<file path="config.mk">
export PLATFORM = asap7
export DESIGN_NAME = frame_sync_ctrl
export DESIGN_NICKNAME = d
export VERILOG_FILES = /design/src/rtl/frame_sync_ctrl.sv
export SDC_FILE = /design/constraint.sdc
export NUM_CORES = 1
export LEC_CHECK = 0
export BUFFER_PORTS_ARGS = -buffer_cell BUFx2_ASAP7_75t_R
export CAP_MARGIN = 40
export CORE_AREA = 1.5 1.5 21.2 21.4
export CORNER = TC
export DETAILED_ROUTE_END_ITERATION = 8
export DIE_AREA = 0 0 22.7 22.9
export GPL_ROUTABILITY_DRIVEN = 0
export SYNTH_ARGS = -nofsm -noshare
export SYNTH_HDL_FRONTEND = slang
export SYNTH_SLANG_ARGS = --single-unit
</file>
<file path="constraint.sdc">
# times in ps, capacitances in fF
create_clock -name clock -period 730 [get_ports clock]
set_input_delay 109.5 -clock clock [delete_from_list [all_inputs] [get_ports clock]]
set_output_delay 109.5 -clock clock [all_outputs]
set_load 0.5 [all_outputs]
</file>
<file path="src/rtl/frame_sync_ctrl.sv">
// Frame scheduler between the game statemachine and the PPU: ticks the statemachine on
// each vsync falling edge and double-buffers its attributes so they change only at frame boundaries.
module frame_sync_ctrl #(
  parameter int SPRITE_W = 64,
  parameter int STATIC_W = 1,
  parameter int TIMEOUT  = 1800000,
  parameter int FCNT_W   = 16
) (
  input  logic                clock,
  input  logic                reset,
  input  logic                vsync,
  input  logic                enable,
  input  logic                clear_flags,
  output logic                sm_tick,
  input  logic                sm_done,
  input  logic [SPRITE_W-1:0] sm_sprites,
  input  logic [STATIC_W-1:0] sm_statics,
  output logic [SPRITE_W-1:0] ppu_sprites,
  output logic [STATIC_W-1:0] ppu_statics,
  output logic [FCNT_W-1:0]   frame_count,
  output logic                busy,
  output logic                overrun,
  output logic                timeout
);

  localparam int TMR_W = $clog2(TIMEOUT + 1);
  localparam logic [TMR_W-1:0] TMR_LAST = TMR_W'(TIMEOUT - 1);

  typedef enum logic [1:0] {IDLE, TICK, WAIT} state_t;

  state_t              state, state_nxt;
  logic                vsync_q;
  logic                vs_fall;
  logic [SPRITE_W-1:0] stage_sprites;
  logic [STATIC_W-1:0] stage_statics;
  logic                pending;
  logic [TMR_W-1:0]    timer;

  logic stage_load;
  logic commit_stage;
  logic commit_direct;
  logic set_overrun;
  logic set_timeout;

  // vsync_q resets low, so a vsync held high through reset never looks like an edge.
  assign vs_fall = vsync_q & ~vsync;

  always_ff @(posedge clock or posedge reset) begin
    if (reset) state <= IDLE;
    else       state <= state_nxt;
  end

  always_comb begin
    // NOTE: every signal gets a default before the case so no path leaves it unassigned (no latch).
    state_nxt     = state;
    stage_load    = 1'b0;
    commit_stage  = 1'b0;
    commit_direct = 1'b0;
    set_overrun   = 1'b0;
    set_timeout   = 1'b0;
    unique case (state)
      IDLE: begin
        if (vs_fall && enable) begin
          commit_stage = pending;
          state_nxt    = TICK;
        end
      end
      TICK: state_nxt = WAIT;
      WAIT: begin
        if (sm_done && vs_fall) begin
          // Results arrived exactly on the frame boundary: show them now and start the next frame.
          commit_direct = 1'b1;
          state_nxt     = TICK;
        end else if (sm_done) begin
          stage_load = 1'b1;
          state_nxt  = IDLE;
        end else begin
          set_overrun = vs_fall;
          if (timer == TMR_LAST) begin
            set_timeout = 1'b1;
            state_nxt   = IDLE;
          end
        end
      end
      default: state_nxt = IDLE;
    endcase
  end

  always_ff @(posedge clock or posedge reset) begin
    if (reset) begin
      // NOTE: staging and pending are cleared too, so a frame staged before reset can never reach the PPU.
      vsync_q       <= 1'b0;
      sm_tick       <= 1'b0;
      busy          <= 1'b0;
      frame_count   <= '0;
      timer         <= '0;
      stage_sprites <= '0;
      stage_statics <= '0;
      pending       <= 1'b0;
      ppu_sprites   <= '0;
      ppu_statics   <= '0;
      overrun       <= 1'b0;
      timeout       <= 1'b0;
    end else begin
      // NOTE: non-blocking assignments keep every register reading pre-edge values.
      vsync_q <= vsync;
      sm_tick <= (state_nxt == TICK);
      busy    <= (state_nxt == WAIT);

      if (vs_fall && enable) frame_count <= frame_count + FCNT_W'(1);

      if (state == TICK)      timer <= '0;
      else if (state == WAIT) timer <= timer + TMR_W'(1);

      if (stage_load) begin
        stage_sprites <= sm_sprites;
        stage_statics <= sm_statics;
        pending       <= 1'b1;
      end
      if (commit_stage) begin
        ppu_sprites <= stage_sprites;
        ppu_statics <= stage_statics;
        pending     <= 1'b0;
      end
      if (commit_direct) begin
        ppu_sprites <= sm_sprites;
        ppu_statics <= sm_statics;
        pending     <= 1'b0;
      end

      // A set event in the same cycle as clear_flags wins.
      overrun <= set_overrun | (overrun & ~clear_flags);
      timeout <= set_timeout | (timeout & ~clear_flags);
    end
  end

endmodule

</file>
* Yosys cells after proc, flatten, opt, wreduce, memory -nomap -nowiden
Index checks and enable logic that the tools add are counted.
Storage, ports and cells: word-level logic and storage cells 61, memories 0, bits in latches 0, bits in writable memories 0, memory bits (read-only) 0, output and inout bits 85, bits in registers 175
Cells by class: bitwise operators 7, equal/unequal tests 5, reduce and logical (&&, ||, !) cells 6, divide/modulo/power cells 0, $add $sub $neg 2, mux-type cells 28, shifts and indexed selects 0, multipliers 0, magnitude comparators 0
Operator list (number):
- two-way mux 64 bit | 2
- two-way mux 21 bit | 2
- adder 21 x 1 -> 21 bit, second input constant | 1
- equality test 21 bit, second input constant | 1
- two-way mux 1 bit | 19
- adder 16 x 1 -> 16 bit, second input constant | 1
- two-way mux 2 bit | 4
- one-hot mux 2 bit (3 select lines) | 1
- equality test 2 x 1 -> 1 bit, second input constant | 2
- equality test 2 bit, second input constant | 2
- nonzero test 2 bit | 2
- AND 1 bit | 3
- nonzero test 3 bit | 1
- logical AND 1 bit | 2
- zero test 2 bit | 1
- NOT 1 bit | 2
- bitwise OR 1 bit | 2

* Logic depth before layout (Yosys ltp)
Gate-level depths: netlist of the first run.
depth in word-level cells 8, mapped depth 7, mapped depth without buffers 4

* Worst setup path before layout of the first run
No wires, ideal clock.
path kind input port to flip-flop, from input vsync, to register ppu_sprites[49], cell stages on the path 6, required time 701.7 ps, setup time 28.3 ps, data arrival time 282.3 ps, setup slack 419.3 ps, cell sequence OR2x4 > OR4x1 > BUFx2 > BUFx2 > AO21x1 > OAI21x1
On the way: longest elaborated chain between the ends 6
RTL lines:
- from (decl) | line 11 | input logic vsync,
- NOT 1 bit (*) | line 46 | assign vs_fall = vsync_q & ~vsync;
- AND 1 bit (*) | line 46
- logical AND 1 bit, on equally long branches | line 70, 63
- two-way mux 1 bit, on equally long branches | line 70, 63
- two-way mux 1 bit | line 61 | unique case (state)
- two-way mux 64 bit or nonzero test 2 bit (tied branches)
- to (signal assigned) | line 121 | ppu_sprites <= stage_sprites;
- to (signal assigned) | line 126 | ppu_sprites <= sm_sprites;
- to (decl) | line 18 | output logic [SPRITE_W-1:0] ppu_sprites,
Every way passes the cells marked *; elsewhere a longest branch is shown, timed or not. A chain may end at the register's enable or synchronous reset.

* Worst setup path in the final report of the first run
from register busy, to output busy
RTL lines:
- from (decl) | line 21 | output logic busy,
- from (signal assigned) | line 108 | busy <= (state_nxt == WAIT);
No word-level cell between the ends.

==> results.cfg, run 1 <==
[yosys]
synth_ff_type = DFFASRHQNx1
synthArstFlopShare_pct = 100
synth.largest_area_cell = DFFASRHQNx1
ys.warnings.count = 1
ys_ff_latch = 173
synth_simple_gate_area_share_pct = 20.7
synthXorXnorAreaFrac_pct = 1.58
synthTopCellsByCount = INVx1, DFFASRHQNx1, AO21x1
synth-seq-area-share_pct = 48.9
syn_avg_cell_area_um2 = 0.138
synth_top_area_share_pct = 48.9
synth_cells = 971
synth_area_leaders = DFFASRHQNx1, OAI21x1, AND5x1, INVx1, AO21x1
synth_compound_area_share_pct = 18.5
ys_types = 27
synth_most_common_cell = INVx1
synth.cell_area_um2 = 134
synth_adder_area_share_pct = 0
synth_comb_area_leader = simple AND/OR/NAND/NOR gates

[sta]
finalSetupViolations = 0
hold_viol_final = 0
skew_ps = 6.17
rsz0062_at_grt = no
min_period_ps = 463
fmaxAchievable_ghz = 2.16
slew_viol_final = 0
post-route-period-util_pct = 63.4
worst_pin_slew_ps = 287
tns_ps = 0
relSlewSlack_pct = 10.5

[cts]
cts_setup_buffers = 0
cts-root-buf = BUFx4
htreeDepth = 4
cts_buffers = 17
clkTransAtPathRegs_ps = 17
postCtsResizedCells = 0
clkLatencyLatePin_ps = 89
ctsLongestPathBuffers = 2
hold_buffers = 0
cts_sinks = 173
cts_tree = done

[detailed_routing]
wl_um = 3240
post_drt_wl_per_cell_um = 2.29
drtAntennaViolNets = 0
vias = 10000
dr.pass1.iters = 4
drt_iter0_drc = 241
drcViolationCount = 0
viasPerCell = 7.09

[setup_path]
r2r_start = busy
crit_type = reg2out
r2r_cells = 6
critPathLaunch = busy
cp-end-kind = primary output
arrival_ps = 354
start_kind = flip-flop
worstPathRequired_ps = 621
path_max_fanout = 32

[finish]
fillCellCount = 1949
area_growth_pct = 18.8
drive_gt1_share_pct = 24.8
fin_nets = 1326
num_antenna_cells = 0

[global_route]
grt_start_max_net_pins = 99
grtUsageTotal_pct = 7.53
grt-ovfl-total = 0
grt_pass1_wl_um = 5010
grt_pass1_vias = 9217

[floorplan]
rows = 73
die_h_um = 22.9
die_area_um2 = 520
initial_core_util_pct = 34.6
coreArea_um2 = 387
io_pins = 156
die_w_um = 22.7

[power]
pwr_density_cell_mw_per_mm2 = 7240
p_leak_nw = 108
ir_drop_uv = 1620
finalPower_mw = 1.15

[hold_path]
min_from = vsync
hp-class = in2reg
hold_depth = 1

[place]
numPortBuffers = 155
hpwlAfterDp_um = 2000

[run_status]
status = finished clean

[flow_run]
maxCapViolations = 0
[sequential cells by signal (all words and copies together), names as in the netlist, 16 cells and up]
register       flops
frame_count       16
ppu_sprites       64
stage_sprites     64
timer             21
[cell usage in the layout (no fill, tap or decap), types with 68 or more instances in the layout]
master / instances
AO21x1: 87
NAND2x1: 68
OA21x2: 69
INVx1: 174
BUFx2: 156
AND5x1: 68
DFFASRHQNx1: 173
OR3x1: 77
TIEHIx1: 173
OAI21x1: 72
[where the power goes]
part	total, mW	internal, mW	switching, mW
Combinational	0.417	0.235	0.183
Sequential	0.513	0.432	0.0803
Clock	0.223	0.111	0.112
Total	1.15	0.778	0.375
[final timing paths]
check | end | slack, ps
min in group asynchronous | ppu_sprites[43] | 40
setup / recovery | busy | 267
setup reg to reg | ppu_statics | 302
max in group asynchronous | timer[16] | 506
hold reg to reg | timeout | 59
hold / removal | vsync_q | 26
[per-layer routing]
metal	wire (um)	track usage, %	vias up
M7	0	0	-
M2	1280	17.7	5619
M6	0	0	0
M5	114	2.29	0
M4	300	2.34	106
M3	1550	14.6	619
M1	-	-	3676
[critical path, stage by stage (launching register included)]
cell	delay, ps
DFFASRHQNx1	121
INVx2	91
BUFx2	46
[final cells by class]
type	count	area (um^2)	area share, %
Clock buffer	19	3.65	2.29
Multi-Input combinational cell	541	54.6	34.3
Tie cell	173	7.57	4.75
Tap cell	146	4.26	2.67
Sequential cell	173	65.6	41.2
Timing Repair Buffer	173	14.6	9.19
Inverter	176	7.76	4.87
Clock inverter	13	1.11	0.696
[logic make-up after synthesis]
logic type      after synthesis
buf+inv                     256
simple gates                286
flops                       173
other cells                   1
compound gates              242
xor+xnor                     13
[through the flow]
step | util, % | area, um^2 | hold WS (ps) | setup WS, ps | cells
finish | 41.1 | 159 | 26.2 | 267 | 1414
global route | 41.1 | 159 | 18.9 | 251 | 1414
CTS | 40.8 | 158 | 20.8 | 265 | 1410
detailed placement | 39.6 | 153 | 58.8 | 271 | 1378
global placement | 39.3 | 152 | 57.2 | 273 | 1375
floorplan | - | 141 | 54.7 | 149 | 1143
Note: power is estimated with default switching activity, not from simulation.
==> inputs of run 2 (changes only) <==
- clock period: 730 -> 400 ps (I/O delays scaled with it)
==> results.cfg, run 2 (synthesis gave the netlist of run 1 again) <==
[run_status]
status = finished clean

[hold_path]
hold_path_end = vsync_q
hold_depth = 3
hp-class = in2reg
min_from = vsync

[sta]
tns_ps = 0
min_period_ps = 364
fmaxAchievable_ghz = 2.75
hold_viol_final = 0
post-route-period-util_pct = 91.1
skew_ps = 5.69
slew_viol_final = 0
rsz0062_at_grt = no
finalSetupViolations = 0
worst_pin_slew_ps = 199
relSlewSlack_pct = 37.7

[setup_path]
crit_type = reg2out
path_max_fanout = 46
arrival_ps = 304
crit_chain = INVx2 > BUFx3 > BUFx2
r2r_cells = 5
reg2reg_to = stage_sprites[30]
r2r_start = vsync_q
cp-end-kind = primary output
r2r_slack_ps = 83
critPathSlowestCell = DFFASRHQNx1
critical_path.max_stage_delay_ps = 85
start_kind = flip-flop
worstPathRequired_ps = 340

[finish]
final_common_cell = BUFx2
fin_nets = 1398
fillCellCount = 2019
final_util_pct = 42.3
reg_top3 = ppu_sprites: 64 flops, stage_sprites: 64 flops, timer: 21 flops
num_antenna_cells = 0
regArea_um2 = 65.6
stdcell_count = 1486
drive_gt1_share_pct = 28.8
mostFrequentLayoutCells = BUFx2, INVx1, DFFASRHQNx1, TIEHIx1, AO21x1
multi_input_area_um2 = 54.6
area_growth_pct = 22.3

[detailed_routing]
vias = 10300
drcViolationCount = 0
drt_iter0_drc = 223
dr.pass1.iters = 4
post_drt_wl_per_cell_um = 2.21
drtAntennaViolNets = 0
wl_um = 3280
viasPerCell = 6.95

[power]
ir_drop_uv = 3680
switching_share_pct = 31.7
clkPwrFrac_pct = 20.4
pwr_density_cell_mw_per_mm2 = 13100
finalPower_mw = 2.15
p_int_mw = 1.47
p_leak_nw = 109
combPwrFrac_pct = 36.1
p_seq_share_pct = 43.5
p_sw_mw = 0.681

[floorplan]
die_h_um = 22.9
coreArea_um2 = 387
die_w_um = 22.7
rows = 73
io_pins = 156
initial_core_util_pct = 34.6
die_area_um2 = 520

[place]
dp.cells = 1384
hpwlAfterDp_um = 2050
numPortBuffers = 155

[cts]
clkLatencyLatePin_ps = 87
cts_sinks = 173
cts_setup_buffers = 0
cts-root-buf = BUFx4
cts_tree = done
htreeDepth = 4
clkTransAtPathRegs_ps = 16
ctsLongestPathBuffers = 2
cts_buffers = 17

[global_route]
grtUsageTotal_pct = 7.72
grt_start_max_net_pins = 69
grt_pass1_vias = 9850
grt-ovfl-total = 0
grt_pass1_wl_um = 5200

[flow_run]
maxCapViolations = 0
## run 2: repair_timing
item / in CTS / in global routing
endpoints found under the hold margin: 90 / 0
hold buffers: 70 / 0
resized for setup: 0 / 0
## run 2: cell type report
class	instances	area share (%)
clock buffers	25	2.82
clock inverters	7	0.374
inverters	176	4.74
multi-input cells	541	33.4
flip-flops and latches	173	40.0
well taps	146	2.60
tie cells	173	4.62
repair buffers	245	11.4
## run 2: how the worst max path moves through the flow
stage | startpoint | end | slack [ps] | depth (start not counted)
final | busy | busy | 36 | 3
after global routing | busy | busy | 19 | 3
after CTS | busy | busy | 31 | 3
after detailed placement | vsync | ppu_sprites[42] | 92 | 6
after global placement | vsync | ppu_sprites[38] | 92 | 6
after floorplan | reset | busy | 113 | 1
## run 2: power groups by stage
| stage | combinational (mW) | sequential, mW | clock (mW) |
|---|---|---|---|
| floorplan | 0.578 | 0.924 | 0 |
| global placement | 0.759 | 0.945 | 0 |
| detailed placement | 0.769 | 0.944 | 0 |
| CTS | 0.783 | 0.934 | 0.446 |
| global route | 0.825 | 0.949 | 0.463 |
| finish | 0.775 | 0.933 | 0.438 |
## run 2: worst max-delay path, delay by kind of cell (launching register included)
family	cells	cell delay (ps)
buffers and inverters	3	124
DFF	1	85
## run 2: stage by stage
stage | area (um^2) | setup WS (ps) | hold slack, ps
5_1_grt | 164 | 18.9 | 3.29
3_3_place_gp | 153 | 91.6 | 56.9
3_5_place_dp | 153 | 92.0 | 57.5
4_1_cts | 164 | 30.8 | 6.53
2_1_floorplan | 142 | 113 | 49.6
6_report | 164 | 35.7 | 11.8
## run 2: metal layers
metal / GRT usage [%] / wire length [um]
M2: 17.9 / 1290
M7: 0 / 0
M6: 0 / 0
M3: 15.4 / 1600
M5: 2.44 / 120
M4: 2.16 / 274
==> inputs of run 3 (changes only) <==
- clock period: 400 -> 300 ps (I/O delays scaled with it)
==> results.cfg, run 3 (synthesis gave the netlist of run 1 again) <==
[setup_path]
crit_type = reg2reg
cp-end-kind = flip-flop
r2r_cells = 5
start_kind = flip-flop
r2r_start = vsync_q
path_max_fanout = 54
r2r_slack_ps = 5
reg2reg_to = stage_sprites[28]
critPathSlowestCell = DFFASRHQNx1
critical_path.max_stage_delay_ps = 62
worstPathRequired_ps = 368
arrival_ps = 364
crit_chain = NOR2x1 > OR4x1 > BUFx24 > NAND2x1 > OA21x2

[hold_path]
hold_depth = 4
hold_path_end = vsync_q
hp-class = in2reg
min_from = vsync

[global_route]
grt-ovfl-total = 0
grt_start_max_net_pins = 76
grt_pass1_wl_um = 5360
grt_pass1_vias = 10000
grtUsageTotal_pct = 7.99

[sta]
slew_viol_final = 0
min_period_ps = 295
fmaxAchievable_ghz = 3.39
tns_ps = 0
hold_viol_final = 0
post-route-period-util_pct = 98.5
setup_ws_ps = 4.62
skew_ps = 5.68
finalSetupViolations = 0
worst_pin_slew_ps = 194
holdWs_ps = 14.1
relSlewSlack_pct = 39.5
rsz0062_at_grt = no

[power]
ir_drop_uv = 4740
pwr_density_cell_mw_per_mm2 = 16900
p_leak_nw = 120

[detailed_routing]
wl_m4_um = 295
drt_iter0_drc = 256
dr.pass1.iters = 3
drtAntennaViolNets = 0
viasPerCell = 6.88
vias = 10900
post_drt_wl_per_cell_um = 2.17
wl_um = 3440
m2_length_um = 1330
drcViolationCount = 0
m3WireLength_um = 1700

[place]
numPortBuffers = 155
hpwlAfterDp_um = 2140
place_ws_ps = 20.2
dp.cells = 1407

[finish]
mostFrequentLayoutCells = BUFx2, INVx1, DFFASRHQNx1, TIEHIx1, AO21x1
stdcell_count = 1582
final_common_cell = BUFx2
drive_gt1_share_pct = 33.6
num_antenna_cells = 0
area_growth_pct = 28.2
fin_nets = 1494
reg_top3 = ppu_sprites: 64 flops, stage_sprites: 64 flops, timer: 21 flops

[cts]
clkLatencyLatePin_ps = 88
cts_buffers = 17
clkTransAtPathRegs_ps = 17
ctsLongestPathBuffers = 2
cts-root-buf = BUFx4
cts_tree = done
cts_sinks = 173
htreeDepth = 4

[floorplan]
rows = 73
die_w_um = 22.7
die_h_um = 22.9
initial_core_util_pct = 34.6
io_pins = 156
coreArea_um2 = 387
die_area_um2 = 520

[run_status]
status = finished clean

[flow_run]
maxCapViolations = 0
run 3: area by class of cell:
cell class | count | area (um^2)
clock buffers | 21 | 4.16
clock inverters | 11 | 0.977
flip-flops and latches | 173 | 65.6
inverters | 176 | 7.77
tie cells | 173 | 7.57
multi-input cells | 541 | 54.6
fillers | 1976 | 216
well taps | 146 | 4.26
repair buffers | 341 | 26.8
run 3: where the power goes:
part	internal [mW]	total (mW)	leakage (nW)	switching, mW
clock network	0.304	0.578	7.34	0.274
registers	1.05	1.23	30.8	0.181
logic	0.615	1.09	82.2	0.478
total	1.97	2.90	120	0.934
run 3: worst max path at each step:
stage                         to      startpoint  slack [ps]
6_report       stage_sprites[28]         vsync_q           5
5_1_grt                     busy            busy         0.2
4_1_cts                     busy            busy         0.2
3_5_place_dp           timer[19]        timer[2]          20
3_3_place_gp           timer[19]        timer[2]          21
2_1_floorplan    frame_count[15]  frame_count[6]          23
run 3: layer usage:
layer / up-vias / part of all wire (%) / global-route usage [%]
M7: - / 0 / 0
M6: 0 / 0 / 0
M5: 0 / 3.1 / 2.33
M4: 106 / 8.6 / 2.21
M3: 670 / 50 / 16.1
M2: 6092 / 39 / 18.5
M1: 4011 / - / -
run 3: timing repair:
action / 4_1_cts / 5_1_grt
setup endpoints to repair: 1 / 2
hold buffers: 139 / 1
setup buffers: 1 / 2
resized for setup: 2 / 3
endpoints found under the hold margin: 120 / 1
pin swaps: 0 / 0
gates cloned: 0 / 0
run 3: through the flow:
stage,power (mW),util (%),instance area (um^2)
CTS,2.92,44.2,171
global route,3.02,44.3,172
detailed placement,2.31,40.3,156
floorplan,2.00,-,142
global placement,2.30,40.3,156
finish,2.90,44.3,172
run 3: worst max-delay path: cells and delay by family (launching register included):
family,cells,cell delay [ps]
AOI/OAI and AO/OA,1,26
and+or+nand+nor,3,113
buffers and inverters,1,37
DFF,1,62
